This run uses the ASAP7 PDK with modified .lib files. The gates' delay, capacitance and power values were changed, so the results differ from those of the original ASAP7. The other PDK files (.lef, .gds, wire RC) are unchanged.

### src/rtl/music_pkg.sv
// music_pkg: shared definitions for the music_player note sequencer.
// Holds the note code constants, the base-octave frequency table, the
// sequencer state enum and the half-period derivation used by note_period.
package music_pkg;

    // Note codes: 0..2 are rests, 3..14 are the twelve semitones of the base octave.
    localparam logic [5:0] NOTE_REST = 6'd0;
    localparam logic [5:0] NOTE_C    = 6'd3;
    localparam logic [5:0] NOTE_CS   = 6'd4;
    localparam logic [5:0] NOTE_D    = 6'd5;
    localparam logic [5:0] NOTE_DS   = 6'd6;
    localparam logic [5:0] NOTE_E    = 6'd7;
    localparam logic [5:0] NOTE_F    = 6'd8;
    localparam logic [5:0] NOTE_FS   = 6'd9;
    localparam logic [5:0] NOTE_G    = 6'd10;
    localparam logic [5:0] NOTE_GS   = 6'd11;
    localparam logic [5:0] NOTE_A    = 6'd12;
    localparam logic [5:0] NOTE_AS   = 6'd13;
    localparam logic [5:0] NOTE_B    = 6'd14;

    localparam int SEMITONES = 12;

    // C2..B2 frequencies in centi-Hz (C2 = 65.406 Hz -> 6541).
    localparam int BASE_FREQ_CHZ [SEMITONES] = '{
        6541, 6930, 7342, 7778, 8241, 8731,
        9250, 9800, 10383, 11000, 11654, 12347
    };

    typedef enum logic [2:0] {
        ST_IDLE,
        ST_FETCH,
        ST_LOAD,
        ST_PLAY,
        ST_GAP
    } state_t;

    // Half-period in clock cycles of semitone `semi` in the base octave:
    // floor(clk_hz / (2 * f)), with f in centi-Hz. Saturates at 24 bits.
    function automatic logic [23:0] base_half(input int clk_hz, input int semi);
        longint num;
        longint den;
        longint q;
        num = longint'(clk_hz) * 64'sd100;
        den = 64'sd2 * longint'(BASE_FREQ_CHZ[semi]);
        q   = num / den;
        if (q > 64'sd16777215) begin
            q = 64'sd16777215;
        end
        return q[23:0];
    endfunction

endpackage

### src/rtl/note_period.sv
// note_period: combinational decode of a 6-bit note code into a 24-bit
// tone half-period (clock cycles) plus a rest flag. Octave and semitone are
// split with a compare chain; the base-octave table is shifted per octave.
module note_period
    import music_pkg::*;
#(
    parameter int CLK_HZ = 100_000_000
) (
    input  logic [5:0]  note_code,
    output logic [23:0] half,
    output logic        rest
);

    logic [23:0] base_tbl [SEMITONES];
    logic [5:0]  pitch;
    logic [3:0]  semi;
    logic [2:0]  octave;
    logic [23:0] shifted;

    generate
        for (genvar gi = 0; gi < SEMITONES; gi++) begin : g_base
            assign base_tbl[gi] = base_half(CLK_HZ, gi);
        end
    endgenerate

    // Split the pitch index into octave and semitone without a divider
    always_comb begin
        pitch  = note_code - NOTE_C;
        octave = 3'd0;
        semi   = 4'(pitch);
        if (pitch >= 6'd60) begin
            octave = 3'd5;
            semi   = 4'(pitch - 6'd60);
        end else if (pitch >= 6'd48) begin
            octave = 3'd4;
            semi   = 4'(pitch - 6'd48);
        end else if (pitch >= 6'd36) begin
            octave = 3'd3;
            semi   = 4'(pitch - 6'd36);
        end else if (pitch >= 6'd24) begin
            octave = 3'd2;
            semi   = 4'(pitch - 6'd24);
        end else if (pitch >= 6'd12) begin
            octave = 3'd1;
            semi   = 4'(pitch - 6'd12);
        end
    end

    // Each octave up halves the period; a zero result is clamped to one cycle
    always_comb begin
        shifted = base_tbl[semi] >> octave;
        rest    = (note_code < NOTE_C);
        half    = (shifted == 24'd0) ? 24'd1 : shifted;
    end

endmodule

### src/rtl/music_player.sv
// music_player: steps through the note ROM, decodes each note and plays it
// as a square wave on the buzzer for NOTE_TICKS cycles, followed by a silent
// gap of GAP_TICKS cycles.
// Optional feature macro: MUSIC_PLAYER_LOOP_EN -- when defined, playback wraps
// from address 255 back to 0 forever; otherwise the sequencer stops in IDLE
// after address 255 and waits for play to fall and rise again.
module music_player
    import music_pkg::*;
#(
    parameter int CLK_HZ     = 100_000_000,
    parameter int NOTE_TICKS = 25_000_000,
    parameter int GAP_TICKS  = 2_500_000
) (
    input  logic       clk,
    input  logic       rst,
    input  logic       play,
    input  logic       rewind,
    output logic [7:0] rom_addr,
    input  logic [7:0] rom_note,
    output logic       buzzer,
    output logic [5:0] cur_note,
    output logic       note_strobe,
    output logic       playing
);

    localparam logic [31:0] NOTE_LAST = 32'(NOTE_TICKS - 1);
    localparam logic [31:0] GAP_LAST  = 32'(GAP_TICKS - 1);
    localparam logic [7:0]  ADDR_LAST = 8'd255;

    state_t      state_reg, state_next;
    logic [7:0]  addr_reg, addr_next;
    logic        buzzer_reg, buzzer_next;
    logic [5:0]  note_reg, note_next;
    logic        strobe_reg, strobe_next;
    logic [23:0] half_reg, half_next;
    logic        rest_reg, rest_next;
    logic [23:0] tone_reg, tone_next;
    logic [31:0] dur_reg, dur_next;
    // A rewind seen mid-note is remembered so the end-of-gap increment is skipped.
    logic        rew_pend_reg, rew_pend_next;
    // Set when playback ran off the end of the ROM; cleared once play drops.
    logic        done_reg, done_next;

    logic [23:0] dec_half;
    logic        dec_rest;
    logic [1:0]  rom_unused;

    // The two top bits of the ROM word carry no meaning for playback.
    assign rom_unused = rom_note[7:6];

    note_period #(
        .CLK_HZ (CLK_HZ)
    ) u_note_period (
        .note_code (rom_note[5:0]),
        .half      (dec_half),
        .rest      (dec_rest)
    );

    // State and datapath registers; reset returns to the silent idle state
    always_ff @(posedge clk or posedge rst) begin
        if (rst) begin
            state_reg    <= ST_IDLE;
            addr_reg     <= 8'd0;
            buzzer_reg   <= 1'b0;
            note_reg     <= 6'd0;
            strobe_reg   <= 1'b0;
            half_reg     <= 24'd1;
            rest_reg     <= 1'b0;
            tone_reg     <= 24'd0;
            dur_reg      <= 32'd0;
            rew_pend_reg <= 1'b0;
            done_reg     <= 1'b0;
        end else begin
            state_reg    <= state_next;
            addr_reg     <= addr_next;
            buzzer_reg   <= buzzer_next;
            note_reg     <= note_next;
            strobe_reg   <= strobe_next;
            half_reg     <= half_next;
            rest_reg     <= rest_next;
            tone_reg     <= tone_next;
            dur_reg      <= dur_next;
            rew_pend_reg <= rew_pend_next;
            done_reg     <= done_next;
        end
    end

    // Sequencer next-state logic: fetch, load, play, gap, with pause and rewind
    always_comb begin
        state_next    = state_reg;
        addr_next     = addr_reg;
        buzzer_next   = buzzer_reg;
        note_next     = note_reg;
        strobe_next   = 1'b0;
        half_next     = half_reg;
        rest_next     = rest_reg;
        tone_next     = tone_reg;
        dur_next      = dur_reg;
        rew_pend_next = rew_pend_reg;
        done_next     = done_reg;

        case (state_reg)
            ST_IDLE: begin
                if (!play) begin
                    done_next = 1'b0;
                end else if (!done_reg) begin
                    state_next = ST_FETCH;
                end
            end

            default: begin
                if (!play) begin
                    // Pause: go silent, keep the address so the note restarts on resume.
                    state_next    = ST_IDLE;
                    buzzer_next   = 1'b0;
                    note_next     = 6'd0;
                    tone_next     = 24'd0;
                    dur_next      = 32'd0;
                    rew_pend_next = 1'b0;
                end else begin
                    rew_pend_next = rew_pend_reg | rewind;
                    case (state_reg)
                        ST_FETCH: begin
                            state_next = ST_LOAD;
                        end

                        ST_LOAD: begin
                            note_next   = rom_note[5:0];
                            strobe_next = 1'b1;
                            half_next   = dec_half;
                            rest_next   = dec_rest;
                            tone_next   = 24'd0;
                            dur_next    = 32'd0;
                            buzzer_next = 1'b0;
                            state_next  = ST_PLAY;
                        end

                        ST_PLAY: begin
                            if (tone_reg == half_reg - 24'd1) begin
                                tone_next = 24'd0;
                                if (!rest_reg) begin
                                    buzzer_next = ~buzzer_reg;
                                end
                            end else begin
                                tone_next = tone_reg + 24'd1;
                            end
                            if (dur_reg == NOTE_LAST) begin
                                dur_next    = 32'd0;
                                tone_next   = 24'd0;
                                buzzer_next = 1'b0;
                                state_next  = ST_GAP;
                            end else begin
                                dur_next = dur_reg + 32'd1;
                            end
                        end

                        ST_GAP: begin
                            buzzer_next = 1'b0;
                            if (dur_reg == GAP_LAST) begin
                                dur_next      = 32'd0;
                                rew_pend_next = 1'b0;
                                if (rew_pend_reg || rewind) begin
                                    addr_next  = 8'd0;
                                    state_next = ST_FETCH;
                                end else if (addr_reg == ADDR_LAST) begin
                                    addr_next = 8'd0;
`ifdef MUSIC_PLAYER_LOOP_EN
                                    state_next = ST_FETCH;
`else
                                    state_next = ST_IDLE;
                                    done_next  = 1'b1;
                                    note_next  = 6'd0;
`endif
                                end else begin
                                    addr_next  = addr_reg + 8'd1;
                                    state_next = ST_FETCH;
                                end
                            end else begin
                                dur_next = dur_reg + 32'd1;
                            end
                        end

                        default: begin
                            state_next = ST_IDLE;
                        end
                    endcase
                end
            end
        endcase

        // Rewind always wins over any address change made above.
        if (rewind) begin
            addr_next = 8'd0;
        end
    end

    assign rom_addr    = addr_reg;
    assign buzzer      = buzzer_reg;
    assign cur_note    = note_reg;
    assign note_strobe = strobe_reg;
    assign playing     = (state_reg != ST_IDLE);

endmodule

### config.mk
export PLATFORM = asap7
export DESIGN_NAME = music_player
export DESIGN_NICKNAME = d
export VERILOG_FILES = /design/src/rtl/music_pkg.sv /design/src/rtl/note_period.sv /design/src/rtl/music_player.sv
export SDC_FILE = /design/constraint.sdc
export NUM_CORES = 1
export LEC_CHECK = 0
export BUFFER_PORTS_ARGS = -buffer_cell BUFx3_ASAP7_75t_R
export CAP_MARGIN = 20
export CORE_AREA = 1 1 15.3 16.9
export CORNER = TC
export DETAILED_ROUTE_END_ITERATION = 7
export DIE_AREA = 0 0 16.3 17.9
export MAX_ROUTING_LAYER = M5
export PLACE_DENSITY = 0.8
export SLEW_MARGIN = 20
export SYNTH_ARGS = -nofsm -noshare
export SYNTH_HDL_FRONTEND = slang
export SYNTH_SLANG_ARGS = --single-unit
export TC_NLDM_LIB_FILES = /design/modified/asap7sc7p5t_AO_RVT_TT_nldm_211120.lib /design/modified/asap7sc7p5t_INVBUF_RVT_TT_nldm_220122.lib /design/modified/asap7sc7p5t_OA_RVT_TT_nldm_211120.lib /design/modified/asap7sc7p5t_SIMPLE_RVT_TT_nldm_211120.lib /design/modified/asap7sc7p5t_SEQ_RVT_TT_nldm_220123.lib
### constraint.sdc
# times in ps, capacitances in fF
create_clock -name clk -period 570 [get_ports clk]
set_clock_uncertainty 10 [all_clocks]
set_input_delay 142.5 -clock clk [delete_from_list [all_inputs] [get_ports clk]]
set_output_delay 142.5 -clock clk [all_outputs]
set_load 0.5 [all_outputs]
### asap7_excerpts/config.mk
# Excerpt of asap7/config.mk
# A value set with ?= is a default, which the design's own settings replace.
export DONT_USE_CELLS          = *x1p*_ASAP7* *xp*_ASAP7*
export DONT_USE_CELLS          += SDF* ICG*
export PLACE_DENSITY ?= 0.60
export MIN_ROUTING_LAYER       ?= M2
export MIN_CLK_ROUTING_LAYER   ?= M4
export MAX_ROUTING_LAYER       ?= M7
### asap7_excerpts/tech.lef
# Excerpt of asap7/lef/asap7_tech_1x_201209.lef
LAYER M1
  TYPE ROUTING ;
  DIRECTION VERTICAL ;
  PITCH 0.036 ;
  WIDTH 0.018 ;
END M1
LAYER M2
  TYPE ROUTING ;
  DIRECTION HORIZONTAL ;
  WIDTH 0.018 ;
  PITCH 0.045 0.036 ;
END M2
LAYER M3
  TYPE ROUTING ;
  DIRECTION VERTICAL ;
  PITCH 0.036 ;
  WIDTH 0.018 ;
END M3
LAYER M4
  TYPE ROUTING ;
  DIRECTION HORIZONTAL ;
  PITCH 0.048 ;
  WIDTH 0.024 ;
END M4
LAYER M5
  TYPE ROUTING ;
  DIRECTION VERTICAL ;
  PITCH 0.048 ;
  WIDTH 0.024 ;
END M5
LAYER M6
  TYPE ROUTING ;
  DIRECTION HORIZONTAL ;
  PITCH 0.064 ;
  WIDTH 0.032 ;
END M6
LAYER M7
  TYPE ROUTING ;
  DIRECTION VERTICAL ;
  PITCH 0.064 ;
  WIDTH 0.032 ;
  TYPE ROUTING ;
  DIRECTION VERTICAL ;
END M7
# Excerpt of asap7/lef/asap7sc7p5t_28_R_1x_220121a.lef
SITE asap7sc7p5t
  CLASS CORE ;
  SIZE 0.054 BY 0.270 ;
END asap7sc7p5t
### asap7_excerpts/setRC.tcl
# Excerpt of asap7/setRC.tcl
# kohm/um and fF/um, for estimates until the routed wires are extracted.
set_layer_rc -layer M2 -resistance 4.62311E-02 -capacitance 1.84542E-01
set_layer_rc -layer M3 -resistance 3.63251E-02 -capacitance 1.53955E-01
set_layer_rc -layer M4 -resistance 2.03083E-02 -capacitance 1.89434E-01
set_layer_rc -layer M5 -resistance 1.93005E-02 -capacitance 1.71593E-01
set_layer_rc -layer M6 -resistance 1.18619E-02 -capacitance 1.76146E-01
set_layer_rc -layer M7 -resistance 1.25311E-02 -capacitance 1.47030E-01
set_wire_rc -signal -resistance 3.23151E-02 -capacitance 1.73323E-01
set_wire_rc -clock -resistance 5.13971E-02 -capacitance 1.44549E-01
### asap7_excerpts/modified/cells.lib
/* Modified .lib (not the original ASAP7 values) */
/* Excerpt of the modified library that the flow read. Cells: for some kinds of gate, the type with
   the most total area after synthesis of the first run. Some cells of the worst setup path after
   layout of the first run are included. Delay tables are given for some arcs of that path, cut to
   the rows and columns near its slews and loads. Of an arc's conditions, only those that set its
   delay on the path are kept. Further tables are examples, with their first few index points only.
   All files have the units and conditions of the first. Everything else is left out. */
/* /design/modified/asap7sc7p5t_AO_RVT_TT_nldm_211120.lib (modified) */
library (asap7sc7p5t_AO_RVT_TT_nldm_211120) {
  delay_model : table_lookup;
  capacitive_load_unit (1,ff);
  leakage_power_unit : "1pW";
  time_unit : "1ps";
  voltage_unit : "1V";
  nom_voltage : 0.7;
  lu_table_template (delay_template_7x7_x1) {
    variable_1 : input_net_transition;
    variable_2 : total_output_net_capacitance;
  }
  power_lut_template (power_template_7x7_x1) {
    variable_1 : input_transition_time;
    variable_2 : total_output_net_capacitance;
  }
  cell (AO21x1_ASAP7_75t_R) {
    area : 0.08748;
    leakage_power () {
      value : 182;
    }
    pin (Y) {
      direction : output;
      function : "(A1 * A2) + (B)";
      timing () {
        related_pin : "A1";
        timing_sense : positive_unate;
        timing_type : combinational;
        cell_fall (delay_template_7x7_x1) {
          index_1 ("5, 10");
          index_2 ("2.88, 5.76");
          values ( \
            "15.6799, 21.0955", \
            "16.5082, 21.9251" \
          );
        }
      }
      internal_power () {
        related_pin : "B";
        when : "(!A1 * !A2)";
        rise_power (power_template_7x7_x1) {
          index_1 ("5, 10");
          index_2 ("0.72, 1.44, 2.88");
          values ( \
            "0.155651, 0.161894, 0.167005", \
            "0.149244, 0.155135, 0.160434" \
          );
        }
      }
    }
    pin (A1) {
      direction : input;
      capacitance : 0.472621;
    }
    pin (A2) {
      direction : input;
      capacitance : 0.484517;
    }
    pin (B) {
      direction : input;
      capacitance : 0.485126;
    }
  }
}
/* /design/modified/asap7sc7p5t_INVBUF_RVT_TT_nldm_220122.lib (modified) */
library (asap7sc7p5t_INVBUF_RVT_TT_nldm_211120) {
  lu_table_template (delay_template_7x7_x1) {
    variable_1 : input_net_transition;
    variable_2 : total_output_net_capacitance;
  }
  power_lut_template (power_template_7x7_x1) {
    variable_1 : input_transition_time;
    variable_2 : total_output_net_capacitance;
  }
  cell (BUFx2_ASAP7_75t_R) {
    area : 0.0729;
    leakage_power () {
      value : 260.574;
    }
    pin (Y) {
      direction : output;
      function : "A";
      internal_power () {
        related_pin : "A";
        rise_power (power_template_7x7_x1) {
          index_1 ("5, 10");
          index_2 ("1.44, 2.88, 5.76");
          values ( \
            "0.224193, 0.234914, 0.244596", \
            "0.219491, 0.229322, 0.240286" \
          );
        }
      }
    }
    pin (A) {
      direction : input;
      capacitance : 0.454137;
    }
  }
  cell (BUFx3_ASAP7_75t_R) {
    area : 0.08748;
    pin (Y) {
      direction : output;
      function : "A";
      timing () {
        related_pin : "A";
        timing_sense : positive_unate;
        timing_type : combinational;
        cell_fall (delay_template_7x7_x1) {
          index_1 ("5, 10");
          index_2 ("2.88, 5.76, 11.52");
          values ( \
            "10.754, 12.8965, 16.687", \
            "11.7228, 13.8645, 17.6678" \
          );
        }
      }
    }
    pin (A) {
      direction : input;
      capacitance : 0.535152;
    }
  }
  cell (INVx1_ASAP7_75t_R) {
    area : 0.04374;
    leakage_power () {
      value : 85.4352;
    }
    pin (Y) {
      direction : output;
      function : "!A";
      timing () {
        related_pin : "A";
        timing_sense : negative_unate;
        timing_type : combinational;
        cell_rise (delay_template_7x7_x1) {
          index_1 ("5, 10");
          index_2 ("0.72, 1.44");
          values ( \
            "3.45357, 4.92063", \
            "4.34968, 5.80795" \
          );
        }
      }
    }
    pin (A) {
      direction : input;
      capacitance : 0.657124;
    }
  }
}
/* /design/modified/asap7sc7p5t_OA_RVT_TT_nldm_211120.lib (modified) */
library (asap7sc7p5t_OA_RVT_TT_nldm_211120) {
  lu_table_template (delay_template_7x7_x1) {
    variable_1 : input_net_transition;
    variable_2 : total_output_net_capacitance;
  }
  cell (OA21x2_ASAP7_75t_R) {
    area : 0.10206;
    leakage_power () {
      value : 248.951;
    }
    pin (Y) {
      direction : output;
      function : "(A1 * B) + (A2 * B)";
      timing () {
        related_pin : "B";
        timing_sense : positive_unate;
        timing_type : combinational;
        when : "(A1 * !A2)";
        cell_fall (delay_template_7x7_x1) {
          index_1 ("5, 10");
          index_2 ("1.44, 2.88");
          values ( \
            "10.8217, 12.7338", \
            "11.9745, 13.8848" \
          );
        }
      }
    }
    pin (A1) {
      direction : input;
      capacitance : 0.393826;
    }
    pin (A2) {
      direction : input;
      capacitance : 0.415273;
    }
    pin (B) {
      direction : input;
      capacitance : 0.406584;
    }
  }
}
/* /design/modified/asap7sc7p5t_SIMPLE_RVT_TT_nldm_211120.lib (modified) */
library (asap7sc7p5t_SIMPLE_RVT_TT_nldm_211120) {
  lu_table_template (delay_template_7x7_x1) {
    variable_1 : input_net_transition;
    variable_2 : total_output_net_capacitance;
  }
  cell (AND2x2_ASAP7_75t_R) {
    area : 0.08748;
    leakage_power () {
      value : 296.576;
    }
    pin (Y) {
      direction : output;
      function : "(A * B)";
      timing () {
        related_pin : "B";
        timing_sense : positive_unate;
        timing_type : combinational;
        cell_rise (delay_template_7x7_x1) {
          index_1 ("5, 10");
          index_2 ("1.44, 2.88, 5.76");
          values ( \
            "16.4793, 19.5497, 24.8987", \
            "17.8857, 20.9503, 26.2802" \
          );
        }
      }
    }
    pin (A) {
      direction : input;
      capacitance : 0.401161;
    }
    pin (B) {
      direction : input;
      capacitance : 0.436847;
    }
  }
  cell (NAND2x1_ASAP7_75t_R) {
    area : 0.08748;
    leakage_power () {
      value : 174.26;
    }
    pin (Y) {
      direction : output;
      function : "(!A) + (!B)";
      timing () {
        related_pin : "A";
        timing_sense : negative_unate;
        timing_type : combinational;
        cell_rise (delay_template_7x7_x1) {
          index_1 ("5, 10, 20");
          index_2 ("0.72, 1.44");
          values ( \
            "5.60363, 7.2043", \
            "6.52995, 8.18316", \
            "8.50538, 10.1274" \
          );
        }
      }
    }
    pin (A) {
      direction : input;
      capacitance : 0.861459;
    }
    pin (B) {
      direction : input;
      capacitance : 0.861588;
    }
  }
  cell (NOR2x1_ASAP7_75t_R) {
    area : 0.08748;
    leakage_power () {
      value : 105.04;
    }
    pin (Y) {
      direction : output;
      function : "(!A * !B)";
      timing () {
        related_pin : "A";
        timing_sense : negative_unate;
        timing_type : combinational;
        cell_rise (delay_template_7x7_x1) {
          index_1 ("5, 10, 20");
          index_2 ("0.72, 1.44, 2.88");
          values ( \
            "6.17244, 8.03836, 11.7142", \
            "7.17242, 9.05307, 12.7481", \
            "8.76012, 10.8528, 14.5676" \
          );
        }
      }
    }
    pin (A) {
      direction : input;
      capacitance : 0.871183;
    }
    pin (B) {
      direction : input;
      capacitance : 0.884947;
    }
  }
  cell (OR2x2_ASAP7_75t_R) {
    area : 0.08748;
    pin (Y) {
      direction : output;
      function : "(A) + (B)";
      timing () {
        related_pin : "B";
        timing_sense : positive_unate;
        timing_type : combinational;
        cell_fall (delay_template_7x7_x1) {
          index_1 ("10, 20, 40");
          index_2 ("1.44, 2.88");
          values ( \
            "20.4839, 23.3941", \
            "23.2234, 26.1342", \
            "28.2762, 31.2306" \
          );
        }
      }
    }
    pin (A) {
      direction : input;
      capacitance : 0.511784;
    }
    pin (B) {
      direction : input;
      capacitance : 0.525972;
    }
  }
  cell (OR3x1_ASAP7_75t_R) {
    area : 0.08748;
    leakage_power () {
      value : 127.435;
    }
    pin (Y) {
      direction : output;
      function : "(A) + (B) + (C)";
    }
    pin (A) {
      direction : input;
      capacitance : 0.597424;
    }
    pin (B) {
      direction : input;
      capacitance : 0.558593;
    }
    pin (C) {
      direction : input;
      capacitance : 0.558881;
    }
  }
  cell (TIEHIx1_ASAP7_75t_R) {
    area : 0.04374;
    leakage_power () {
      value : 1.30648;
    }
    pin (H) {
      direction : output;
      function : "1";
    }
  }
  cell (XNOR2x2_ASAP7_75t_R) {
    area : 0.16038;
    leakage_power () {
      value : 402.113;
    }
    pin (Y) {
      direction : output;
      function : "(A * B) + (!A * !B)";
    }
    pin (A) {
      direction : input;
      capacitance : 0.729491;
    }
    pin (B) {
      direction : input;
      capacitance : 0.705261;
    }
  }
  cell (XOR2x2_ASAP7_75t_R) {
    area : 0.16038;
    pin (Y) {
      direction : output;
      function : "(A * !B) + (!A * B)";
      timing () {
        related_pin : "B";
        timing_sense : negative_unate;
        timing_type : combinational;
        when : "A";
        cell_rise (delay_template_7x7_x1) {
          index_1 ("20, 40, 80");
          index_2 ("1.44, 2.88");
          values ( \
            "19.6245, 21.5953", \
            "22.6802, 24.6852", \
            "27.0408, 29.0106" \
          );
        }
      }
    }
    pin (A) {
      direction : input;
      capacitance : 0.690628;
    }
    pin (B) {
      direction : input;
      capacitance : 0.729023;
    }
  }
}
/* /design/modified/asap7sc7p5t_SEQ_RVT_TT_nldm_220123.lib (modified) */
library (asap7sc7p5t_SEQ_RVT_TT_nldm_220123) {
  lu_table_template (delay_template_7x7) {
    variable_1 : input_net_transition;
    variable_2 : total_output_net_capacitance;
  }
  power_lut_template (passive_power_template_7x1) {
    variable_1 : input_transition_time;
  }
  cell (DFFASRHQNx1_ASAP7_75t_R) {
    area : 0.37908;
    leakage_power () {
      value : 352.037;
    }
    pin (QN) {
      direction : output;
      function : "IQN";
      timing () {
        related_pin : "CLK";
        timing_sense : non_unate;
        timing_type : rising_edge;
        cell_rise (delay_template_7x7) {
          index_1 ("5, 10, 20");
          index_2 ("0.72, 1.44, 2.88");
          values ( \
            "29.7459, 32.7541, 37.7009", \
            "30.7462, 33.7534, 38.7036", \
            "32.6923, 35.7096, 40.6545" \
          );
        }
      }
    }
    pin (CLK) {
      direction : input;
      capacitance : 0.379577;
      internal_power () {
        when : "(!D * !RESETN * !SETN * !QN)";
        rise_power (passive_power_template_7x1) {
          index_1 ("5, 10, 20");
          values ( \
            "0.38717, 0.382957, 0.375881" \
          );
        }
      }
    }
    pin (D) {
      direction : input;
      capacitance : 0.460577;
    }
    pin (RESETN) {
      direction : input;
      capacitance : 0.606628;
    }
    pin (SETN) {
      direction : input;
      capacitance : 0.885149;
    }
    ff (IQN,IQNN) {
      clear : "!SETN";
      clocked_on : "CLK";
      next_state : "!D";
      preset : "!RESETN";
    }
  }
}
Results with the modified .lib:
# The excerpt's cells in the synthesized netlist of the first run

Cells by type:

| library cell     | count | total area (sq um) |
|---|---|---|
| DFFASRHQNx1      | 98    | 37.150 |
| AO21x1           | 92    | 8.048 |
| BUFx2            | 106   | 7.727 |
| OA21x2           | 61    | 6.226 |
| AND2x2           | 57    | 4.986 |
| XNOR2x2          | 28    | 4.491 |
| XOR2x2           | 25    | 4.010 |
| NAND2x1          | 41    | 3.587 |
| OR3x1            | 35    | 3.062 |
| INVx1            | 67    | 2.931 |
| NOR2x1           | 28    | 2.449 |
| OR2x2            | 21    | 1.837 |
| TIEHIx1          | 1     | 0.044 |
| other types (22) | 293   | 34.453 |
| all cells        | 953   | 120.999 |

# Cell delays on the worst setup path of the routed design of the first run

With extracted wires. A load is pins plus wire; the timer also models wire resistance, so a delay can differ from the table's value at that load.

Path type: input-to-reg
Arrival at the input port: 142.5 ps

Arc by arc:

| library cell | pins    | edges        | wire delay to the input (ps) | slew at the input (ps) | fanout | output load (fF) | arc delay (ps) | output arrival (ps) |
|---|---|---|---|---|---|---|---|---|
| BUFx3        | A to Y  | fall to fall | 0.0                          | 0.1                    | 12     | 7.21             | 12.3           | 154.8 |
| OR2x2        | B to Y  | fall to fall | 1.2                          | 13.4                   | 2      | 0.80             | 20.1           | 176.1 |
| OA21x2       | B to Y  | fall to fall | 0.0                          | 7.8                    | 2      | 0.98             | 10.8           | 187.0 |
| AO21x1       | A1 to Y | fall to fall | 0.1                          | 6.5                    | 7      | 4.76             | 19.3           | 206.4 |
| OR5x1        | D to Y  | fall to fall | 0.2                          | 21.3                   | 13     | 9.25             | 70.7           | 277.2 |
| OR5x1        | E to Y  | fall to fall | 2.0                          | 66.7                   | 5      | 3.48             | 58.7           | 337.9 |
| XOR2x2       | B to Y  | fall to rise | 0.3                          | 31.6                   | 1      | 0.53             | 20.1           | 358.4 |
| AND2x2       | B to Y  | rise to rise | 0.0                          | 4.7                    | 1      | 0.60             | 14.6           | 373.0 |

Arrival time: 373.1 ps
Required time: 585.0 ps
Path slack: 211.9 ps

Results with the modified .lib:
==> results of run 1 <==
==> synth_stat cells (all sizes together) (9+ instances only) <==
cell,count,area (um2)
AOI21,28,3.266
INV,67,2.931
NOR2,28,2.449
XNOR2,28,4.491
AOI22,9,1.312
OA211,28,3.266
XOR2,25,4.010
OA21,61,6.226
OR2,21,1.837
OR3,35,3.062
AO32,22,2.566
BUF,108,8.019
AO221,13,1.895
DFFASRHQN,98,37.15
OR4,18,1.837
OR5,14,1.633
NAND2,41,3.587
AO21,92,8.048
AND4,28,2.858
OAI21,38,4.432
AND2,57,4.986
AND3,49,4.287
AO22,14,1.837
==> layer usage <==
metal  vias up  global-route usage [%]  wire length, um
M7           -                       -                0
M6           0                       -                0
M5           0                   2.187               54
M4          57                   1.206              225
M3         593                   20.44             1242
M2        5018                   23.74              873
M1        3375                       -                -
==> logic make-up (layout without fill, tap and decap cells) <==
group	after synthesis	after routing	share of synthesized area (%)
compound gates	324	324	30.02
simple gates	302	302	23.17
buf+inv	175	115	9.049
xor+xnor	53	53	7.025
flops	98	98	30.70
other cells	1	98	0.03615
==> worst max-delay path, cell delays in order <==
cell and delay, ps:
BUFx3 12, OR2x2 20, OA21x2 11, AO21x1 19, OR5x1 71, OR5x1 59, XOR2x2 20, AND2x2 15
==> report_power, final <==
group	internal (mW)	total (mW)	switching, mW
clock network	0.0448	0.113	0.0679
registers	0.283	0.328	0.0449
logic	0.200	0.336	0.135
total	0.528	0.776	0.248
==> stage by stage <==
step,cells,cell area (um2),setup slack (ps),power (mW),hold slack (ps)
after floorplan,1050,125.2,207.1,0.6461,20.11
after global placement,1088,123.2,179.5,0.6621,21.35
after detailed placement,1090,123.7,178.2,0.6674,21.39
after CTS,1106,125.5,215.1,0.7764,21.01
after global routing,1106,125.5,209.4,0.8011,21.43
final,1106,125.5,211.9,0.7758,20.45
==> path summary, 6_finish.rpt <==
path	startpoint	slack, ps	end	cells past startpoint
min	cur_note[2]	20	cur_note[2]	1
min in group asynchronous	rst	110	dur_reg[14]	2
min reg2reg	cur_note[2]	20	cur_note[2]	1
max	play	212	dur_reg[18]	8
max in group asynchronous	rst	379	half_reg[0]	4
max reg2reg	half_reg[0]	231	tone_reg[4]	7
==> cells in the final DEF, fill, tap and decap left out, types with 3 or more instances in the layout <==
master and n:
TIEHIx1 98, AO221x1 13, AO21x1 92, OAI22x1 3
OR3x1 35, AOI22x1 9, AND5x1 6, AO32x1 22
AND3x1 49, BUFx3 30, XOR2x2 25, XNOR2x2 28
AO222x2 5, AND2x2 57, AO22x1 14, AOI21x1 28
INVx1 67, OA21x2 61, OA211x2 28, AND4x1 28
NAND2x1 41, DFFASRHQNx1 98, BUFx4 9, OR5x1 14
OA222x2 3, OAI21x1 38, NAND3x1 5, NOR2x1 28
OR4x1 18, OR2x2 21
==> cell type report <==
class	count	area share, %
sequential	98	29.60
clock inverter	7	0.7086
inverter	67	2.335
multi-input combinational	679	58.05
tie	98	3.415
tap	116	2.695
timing repair buffer	32	2.463
clock buffer	9	0.7319
==> out/results.txt, run 1 <==
status -> completed
drt drc -> 0
Initial Util -> 54.20%
H-tree Lvls -> 3
Crit Path Class -> primary input to flip-flop
Worst-Margin Slew -> 119.3 ps
Post-DP HPWL -> 1.664 mm
post-CTS setup buffer count -> 0
critical path arrival -> 373 ps
Die Area -> 291.8 um2
via count -> 9,043
crit end category -> flip-flop
Yosys warnings -> 1
Mapped Cells -> 953
# diodes -> 0
Hold Path Class -> flip-flop to flip-flop
Fill cells -> 1,167
Primary FF master, synth -> DFFASRHQNx1
GRT Util Overall -> 12.76%
critical path fanouts, max -> 13
Post-DRT Antenna Nets -> 0
die width -> 16.30 um
Tcrit/Tclk final -> 62.83%
die height -> 17.90 um
relative slew slack -> 62.71%
cells resized by post-CTS repair -> 0
#FFs+latches synth -> 98
nets -> 997
synth unique cells -> 35
RD Place Congestion -> 0.6028
Final Max Slew Viols -> 0
fmax -> 2792 MHz
TritonRoute pass-1 iters -> 4
ys async rst share -> 100.0%
worst skew pair latency -> 37 ps
global route total overflow -> 0
share of post-route cells with drive strength above 1 -> 28.48%
RSZ-0062 raised after global routing -> false
port buffer count -> 26
Core ar. -> 223.2 um2
Critical Path RT -> 585 ps
Max Cap Viol -> 0
static leakage -> 142.2 nW
Top-Level Pins -> 29
Fin. Hold Viols -> 0
Root Buffer -> BUFx4
Clock Sinks -> 98
Area Overhead vs Synth -> 3.724%
vias in the first global route -> 7,805
Final Core Density -> 56.22%
Max VDD drop -> 1.787 mV
initial DRC count -> 417
Core Rows -> 58
CTS Buffer Depth -> 2
multi-input logic area -> 72.86 um2
Critical Path Source Type -> primary input
Synth Area per Inst -> 0.1270 um2
max reg flops -> 32
clock tree from TritonCTS -> done
Via density -> 8.176
Detailed Route WL -> 2.395 mm
Final min period -> 358.1 ps
setup TNS -> 0 ps
synthesized cell area -> 121.0 um2
maximum number of pins on one net before global-route repair -> 63
WL/cell -> 2.165 um
CTS Buf Count -> 9
Setup-failing EPs final -> 0
first-pass GRT wire length -> 3.826 mm
PD cells -> 6182 nW/um2
clock transition at the registers of the reported paths -> 18 ps
Seq/Total Area, Yosys -> 30.70%
register area -> 37.15 um2
Hold-fix buffers, CTS -> 0
No activity file was read; power rests on OpenSTA's default activity.
==> run 2, diff against run 1 <==
--- a/config.mk
+++ b/config.mk
@@ -5,12 +5,13 @@
 export SDC_FILE = /design/constraint.sdc
 export NUM_CORES = 1
 export LEC_CHECK = 0
+export ABC_AREA = 1
 export BUFFER_PORTS_ARGS = -buffer_cell BUFx3_ASAP7_75t_R
 export CAP_MARGIN = 20
-export CORE_AREA = 1 1 15.3 16.9
+export CORE_AREA = 1 1 15.6 17.3
 export CORNER = TC
 export DETAILED_ROUTE_END_ITERATION = 7
-export DIE_AREA = 0 0 16.3 17.9
+export DIE_AREA = 0 0 16.6 18.3
 export MAX_ROUTING_LAYER = M5
 export PLACE_DENSITY = 0.8
 export SLEW_MARGIN = 20
==> constraint.sdc (replaced) <==
# times in ps, capacitances in fF
create_clock -name clk -period 360 [get_ports clk]
set_clock_uncertainty 10 [all_clocks]
set_input_delay 90 -clock clk [delete_from_list [all_inputs] [get_ports clk]]
set_output_delay 90 -clock clk [all_outputs]
set_load 0.5 [all_outputs]
Results with the modified .lib:
==> out/results.txt, run 2 <==
status -> completed
Fin. Hold Viols -> 0 (unchanged)
TritonRoute pass-1 iters -> 2 (-2)
compound-gate portion of the synthesized area -> 21.31% (-8.7 points)
share of post-route cells with drive strength above 1 -> 16.70% (-12 points)
Simple-Gate Fraction of Synth Area -> 31.71% (+8.5 points)
synth unique cells -> 38 (+8.6%)
WL/cell -> 1.734 um (-20%)
Via density -> 6.764 (-17%)
Core ar. -> 235.3 um2 (+5.4%)
worst skew pair latency -> 38 ps (+2 ps)
Post-DRT Antenna Nets -> 0 (unchanged)
Area Overhead vs Synth -> 6.874%
most frequent cell after synthesis -> INVx1
post-synthesis adder-cell area fraction -> 0% (unchanged)
Synth top area share -> 29.29% (-1.4 points)
Clock Sinks -> 98 (unchanged)
crit end category -> flip-flop
Post-synth top cells -> INVx1 (133), NAND2x1 (124), AOI21x1 (121)
Hold Path Class -> flip-flop to flip-flop
Core Rows -> 60 (+3.4%)
PD cells -> 10,480 nW/um2 (+70%)
Root Buffer -> BUFx4
fmax -> 3748 MHz
Yosys warnings -> 1 (unchanged)
RR Startpoint -> half_reg[1]
post-synthesis xor/xnor area fraction -> 9.506% (+2.5 points)
Comb power frac -> 50.8% (+7.6 points)
GRT Util Overall -> 11.22% (-1.5 points)
cell taking the most area after synthesis -> DFFASRHQNx1
clock tree from TritonCTS -> done
post-route setup slack -> 93.16 ps (-118.7 ps)
post-CTS setup buffer count -> 0 (unchanged)
Power Internal -> 861.9 uW (+63%)
Max VDD drop -> 3.634 mV (+100%)
Die Area -> 303.8 um2 (+4.1%)
Final min period -> 266.8 ps
NetSw -> 559.0 uW (+130%)
#FFs+latches synth -> 98 (unchanged)
drt drc -> 0 (unchanged)
Initial Util -> 53.90% (-0.30 points)
wl on M2 -> 784 um (-10%)
port buffer count -> 26 (unchanged)
clock transition at the registers of the reported paths -> 19 ps (about the same)
first-pass GRT wire length -> 3.515 mm (-8.1%)
M4 wire len -> 124 um (-45%)
CTS Buf Count -> 9 (unchanged)
global route total overflow -> 0 (unchanged)
RSZ-0062 raised after global routing -> false
initial DRC count -> 157 (-62%)
Detailed Route WL -> 2.098 mm (-12%)
die width -> 16.60 um (+1.8%)
CP startpoint -> rom_note[1]
Synth Area per Inst -> 0.1301 um2 (+2.5%)
Setup-failing EPs final -> 0 (unchanged)
critical path fanouts, max -> 13 (unchanged)
via count -> 8,185 (-9.5%)
RD Place Congestion -> 0.6353 (+5.4%)
Critical Path Source Type -> primary input
ys async rst share -> 100.0% (unchanged)
largest family of logic cells by synthesized area -> simple AND/OR/NAND/NOR gates
critical path arrival -> 288 ps (-85 ps)
commonest non-fill, non-tap cell in the layout -> INVx1
H-tree Lvls -> 3 (unchanged)
Hold-fix buffers, CTS -> 0 (unchanged)
Seq/Total Area, Yosys -> 29.29% (-1.4 points)
Final Max Slew Viols -> 0 (unchanged)
Critical Path RT -> 381 ps (-204 ps)
CTS Buffer Depth -> 2 (unchanged)
M3 Routed Length -> 1.160 mm (-6.6%)
Worst-Margin Slew -> 118.4 ps (-0.9859 ps)
most frequent cells in the layout -> INVx1 (133), NAND2x1 (124), AOI21x1 (121), NOR2x1 (119)
Post-DP HPWL -> 1.722 mm (+3.5%)
DP Worst Slack -> 58.86 ps (-119.4 ps)
Top-Level Pins -> 29 (unchanged)
# diodes -> 0 (unchanged)
min-delay src -> cur_note[1]
synthesized cell area -> 126.8 um2 (+4.8%)
relative slew slack -> 63.01% (+0.31 points)
nets -> 1,097 (+10%)
Mapped Cells -> 975 (+2.3%)
Primary FF master, synth -> DFFASRHQNx1
clock network power share -> 13.4% (-1.1 points)
maximum number of pins on one net before global-route repair -> 51 (-19%)
static leakage -> 144.2 nW (+1.4%)
setup TNS -> 0 ps (unchanged)
sequential share of power -> 35.8% (-6.4 points)
Tcrit/Tclk final -> 74.12%
cells resized by post-CTS repair -> 0 (unchanged)
die height -> 18.30 um (+2.2%)
Crit Path Class -> primary input to flip-flop
Max Cap Viol -> 0 (unchanged)
vias in the first global route -> 7,491 (-4.0%)
Switching Share -> 39.33% (+7.4 points)
top cells by area, synth -> DFFASRHQNx1 (29%), AOI21x1 (11%), NAND2x1 (8.6%)
Fill cells -> 1,206 (+3.3%)
max reg flops -> 32 (unchanged)
-- run 2: cell types whose count changed after synthesis, moves of 35 or more --
cell     previous run  this run
AND2x2             57        22
AO21x1             92        25
AOI21x1            28       121
BUFx2             106        15
INVx1              67       133
NAND2x1            41       124
NAND3x1             5        49
NOR2x1             28       119
OA21x2             61         9
-- run 2: power groups by stage --
stage / registers, mW / logic, mW / clock network [mW]
6_report: 0.508 / 0.722 / 0.191
3_5_place_dp: 0.517 / 0.725 / 0
4_1_cts: 0.509 / 0.726 / 0.193
3_3_place_gp: 0.516 / 0.718 / 0
5_1_grt: 0.513 / 0.758 / 0.202
2_1_floorplan: 0.508 / 0.672 / 0
-- run 2: cell type report --
| type | count | area (um2) | area share [%] |
|---|---|---|---|
| Clock buffer | 10 | 1.123 | 0.8281 |
| Clock inverter | 6 | 0.5686 | 0.4194 |
| Multi-Input combinational cell | 700 | 79.32 | 58.51 |
| Tie cell | 98 | 4.287 | 3.162 |
| Inverter | 141 | 6.328 | 4.668 |
| Tap cell | 120 | 3.499 | 2.581 |
| Sequential cell | 98 | 37.15 | 27.40 |
| Timing Repair Buffer | 37 | 3.295 | 2.431 |
-- run 2: cells by family after synthesis --
kind of cell,count (synthesis)
flip-flops,98
other,1
AO/OA/AOI/OAI,234
AND/OR/NAND/NOR,391
buffers and inverters,176
XOR/XNOR,75
-- run 2: metal layers --
metal	part of all wire [%]	vias to the layer above	GRT usage, %
M7	0	-	-
M6	0	0	-
M5	1.4	0	1.594
M4	5.9	31	1.509
M3	55	287	19.33
M2	37	4600	19.10
M1	-	3267	-
-- run 2: worst paths after layout --
path	end	cells after the start	slack [ps]
max	half_reg[7]	14	93
min	cur_note[1]	1	21
max reg2reg	tone_reg[9]	13	129
min reg2reg	cur_note[1]	1	21
max in group asynchronous	half_reg[17]	3	231
min in group asynchronous	dur_reg[17]	2	40
-- run 2: through the flow --
| step | std cells | util (%) | area [um2] | power (mW) | hold WS [ps] |
|---|---|---|---|---|---|
| 6_report | 1210 | 57.61 | 135.6 | 1.421 | 21.27 |
| 5_1_grt | 1210 | 57.61 | 135.6 | 1.472 | 22.40 |
| 4_1_cts | 1210 | 57.61 | 135.6 | 1.427 | 21.50 |
| 3_5_place_dp | 1194 | 56.89 | 133.9 | 1.241 | 21.79 |
| 3_3_place_gp | 1194 | 56.89 | 133.9 | 1.234 | 21.32 |
| 2_1_floorplan | 1072 | - | 131.1 | 1.180 | 19.92 |
-- run 2: worst max-delay path, stage by stage --
cell and delay (ps):
BUFx3 14, NAND2x2 18, XNOR2x2 25, NAND2x1 9
NAND2x1 5, OAI21x1 9, AOI21x1 5, OAI21x1 39
BUFx3 22, OAI21x1 10, NAND2x1 11, AOI21x1 8
AOI21x1 7, AOI21x1 5
==> run 3, diff against run 2 <==
--- a/config.mk
+++ b/config.mk
@@ -5,15 +5,15 @@
 export SDC_FILE = /design/constraint.sdc
 export NUM_CORES = 1
 export LEC_CHECK = 0
-export ABC_AREA = 1
+export ABC_AREA = 0
 export BUFFER_PORTS_ARGS = -buffer_cell BUFx3_ASAP7_75t_R
 export CAP_MARGIN = 20
-export CORE_AREA = 1 1 15.6 17.3
+export CORE_AREA = 1 1 15.3 16.9
 export CORNER = TC
 export DETAILED_ROUTE_END_ITERATION = 7
-export DIE_AREA = 0 0 16.6 18.3
+export DIE_AREA = 0 0 16.3 17.9
 export MAX_ROUTING_LAYER = M5
-export PLACE_DENSITY = 0.8
+export PLACE_DENSITY = 0.83
 export SLEW_MARGIN = 20
 export SYNTH_ARGS = -nofsm -noshare
 export SYNTH_HDL_FRONTEND = slang
==> constraint.sdc (replaced) <==
# times in ps, capacitances in fF
create_clock -name clk -period 230 [get_ports clk]
set_clock_uncertainty 10 [all_clocks]
set_input_delay 57.5 -clock clk [delete_from_list [all_inputs] [get_ports clk]]
set_output_delay 57.5 -clock clk [all_outputs]
set_load 0.5 [all_outputs]
Results with the modified .lib:
==> out/results.txt, run 3 (synthesis results as in run 1) <==
status -> finished, violations left
violated checks -> negative setup slack
clock transition at the registers of the reported paths -> 17 ps (-2 ps)
Hold Path Class -> primary input to asynchronous set/reset pin
RD Place Congestion -> 0.6428 (+1.2%)
Fill cells -> 1,034 (-14%)
vias in the first global route -> 8,731 (+17%)
Core Rows -> 58 (-3.3%)
Detailed Route WL -> 2.673 mm (+27%)
nets -> 1,174 (+7.0%)
maximum number of pins on one net before global-route repair -> 29 (-43%)
WL/cell -> 2.083 um (+20%)
port buffer count -> 26 (unchanged)
DP Worst Slack -> -39.08 ps (-97.94 ps)
Crit Path Class -> flip-flop to flip-flop
via count -> 9,873 (+21%)
Post-DP HPWL -> 1.976 mm (+15%)
NetSw -> 659.5 uW (+18%)
sequential share of power -> 34.4% (-1.4 points)
post-route setup slack -> -35.93 ps (-129.1 ps)
max reg flops -> 32 (unchanged)
worst skew pair latency -> 37 ps (about the same)
Worst-Margin Slew -> 46.88 ps (-71.47 ps)
Die Area -> 291.8 um2 (-4.0%)
Slowest cell on crit path -> OR5x1
Core ar. -> 223.2 um2 (-5.1%)
initial DRC count -> 385 (+150%)
H-tree Lvls -> 3 (unchanged)
CTS Buffer Depth -> 2 (unchanged)
clock tree from TritonCTS -> done
global route total overflow -> 0 (unchanged)
first-pass GRT wire length -> 4.247 mm (+21%)
Final min period -> 265.9 ps
hold_ws -> 16.77 ps (-4.507 ps)
share of post-route cells with drive strength above 1 -> 39.85% (+23 points)
TritonRoute pass-1 iters -> 4 (+2)
most frequent cells in the layout -> BUFx3 (183), DFFASRHQNx1 (98), TIEHIx1 (98), AO21x1 (92), INVx1 (67)
Power Internal -> 1.545 mW (+79%)
Area Overhead vs Synth -> 18.29%
Setup-failing EPs final -> 57 (+57)
Fin. Hold Viols -> 0 (unchanged)
die width -> 16.30 um (-1.8%)
drt drc -> 0 (unchanged)
Via density -> 7.695 (+14%)
Hold-fix buffers, CTS -> 0 (unchanged)
Comb power frac -> 52.3% (+1.5 points)
Critical Path RT -> 245 ps (-136 ps)
critical path arrival -> 281 ps (-7 ps)
Post-DRT Antenna Nets -> 0 (unchanged)
clock network power share -> 13.3% (about the same)
relative slew slack -> 85.35% (+22 points)
CTS Buf Count -> 9 (unchanged)
Max Cap Viol -> 0 (unchanged)
die height -> 17.90 um (-2.2%)
Tcrit/Tclk final -> 115.6%
critical path's largest stage delay -> 38 ps (-2 ps)
Initial Util -> 54.20% (+0.30 points)
commonest non-fill, non-tap cell in the layout -> BUFx3
Clock Sinks -> 98 (unchanged)
Root Buffer -> BUFx4
crit end category -> flip-flop
Critical Path Source Type -> flip-flop
CP Buf/Inv Count -> 0 (-2)
worst-path cell chain -> OR4x1 > OR4x1 > OR5x1 > OR3x1 > OR5x1 > XOR2x2 > OA21x2
critical path fanouts, max -> 4 (-9)
CP delay by family, top -> simple AND/OR/NAND/NOR gates
static leakage -> 207.5 nW (+44%)
# diodes -> 0 (unchanged)
Top-Level Pins -> 29 (unchanged)
Final Max Slew Viols -> 0 (unchanged)
GRT Util Overall -> 14.28% (+3.1 points)
RSZ-0062 raised after global routing -> true
Switching Share -> 29.92% (-9.4 points)
fmax -> 3760 MHz
PD cells -> 15,400 nW/um2 (+47%)
Max VDD drop -> 5.773 mV (+59%)
[run 3: cell types whose count changed in the layout (fill, tap and decap cells not counted), moves of 44 or more]
cell	delta
OA21x2	+52
AO21x1	+67
INVx1	-66
NAND2x1	-83
AOI21x1	-93
NOR2x1	-91
BUFx3	+147
NAND3x1	-44
[run 3: area by class of cell]
cell class                 count  area, um2  share of cell area, %
sequential                    98      37.15                  25.95
tap                          116      3.383                  2.363
tie                           98      4.287                  2.995
timing repair buffer         209      19.70                  13.76
inverter                      67      2.931                  2.047
multi-input combinational    679      73.80                  51.56
clock buffer                  10      1.123                 0.7844
clock inverter                 6     0.7582                 0.5297
[run 3: routing by layer]
layer	global-route usage, %	share of wire, %	wire length, um	vias up
M2	25.59	34	901	5376
M6	-	0	0	0
M3	23.80	53	1424	723
M5	1.536	1.5	39	0
M7	-	0	0	-
M1	-	-	-	3729
M4	2.046	12	308	45
[run 3: through the flow]
step                      total power, mW  utilization, %  TNS (ps)  std cells  cell area [um2]
after floorplan                     1.635               -     -1422       1050            126.8
after global placement              1.857           62.06     -1022       1244            138.5
after detailed placement            1.871           62.06     -1093       1244            138.5
after CTS                           2.201           63.85     -1242       1278            142.5
after global routing                2.270           64.11     -1569       1283            143.1
final                               2.205           64.11     -1297       1283            143.1
[run 3: worst register-to-register path, stage delays in order (launching register included)]
cell	delay, ps
DFFASRHQNx1	36
OR4x1	37
OR4x1	34
OR5x1	38
OR3x1	33
OR5x1	37
XOR2x2	18
OA21x2	12
[run 3: path summary, 6_finish.rpt]
kind / start / to / slack (ps) / cells past startpoint
hold reg to reg: cur_note[2] / cur_note[2] / 21 / 1
setup reg to reg: tone_reg[6] / tone_reg[23] / -36 / 7
min in group clk: cur_note[2] / cur_note[2] / 21 / 1
hold / removal: rst / dur_reg[8] / 17 / 2
max in group asynchronous: rst / state_reg[0] / 150 / 3
setup / recovery: tone_reg[6] / tone_reg[23] / -36 / 7
[run 3: power groups by stage]
stage | Combinational [mW] | Clock, mW | Sequential [mW]
floorplan | 0.840 | 0 | 0.795
global placement | 1.09 | 0 | 0.770
detailed placement | 1.10 | 0 | 0.772
CTS | 1.15 | 0.294 | 0.760
global route | 1.20 | 0.309 | 0.765
finish | 1.15 | 0.292 | 0.759
[run 3: what timing repair did]
item	4_1_cts	5_1_grt
resized for setup	13	8
pin swaps	28	18
setup endpoints to repair	57	58
setup buffers	15	7
cloned	3	1
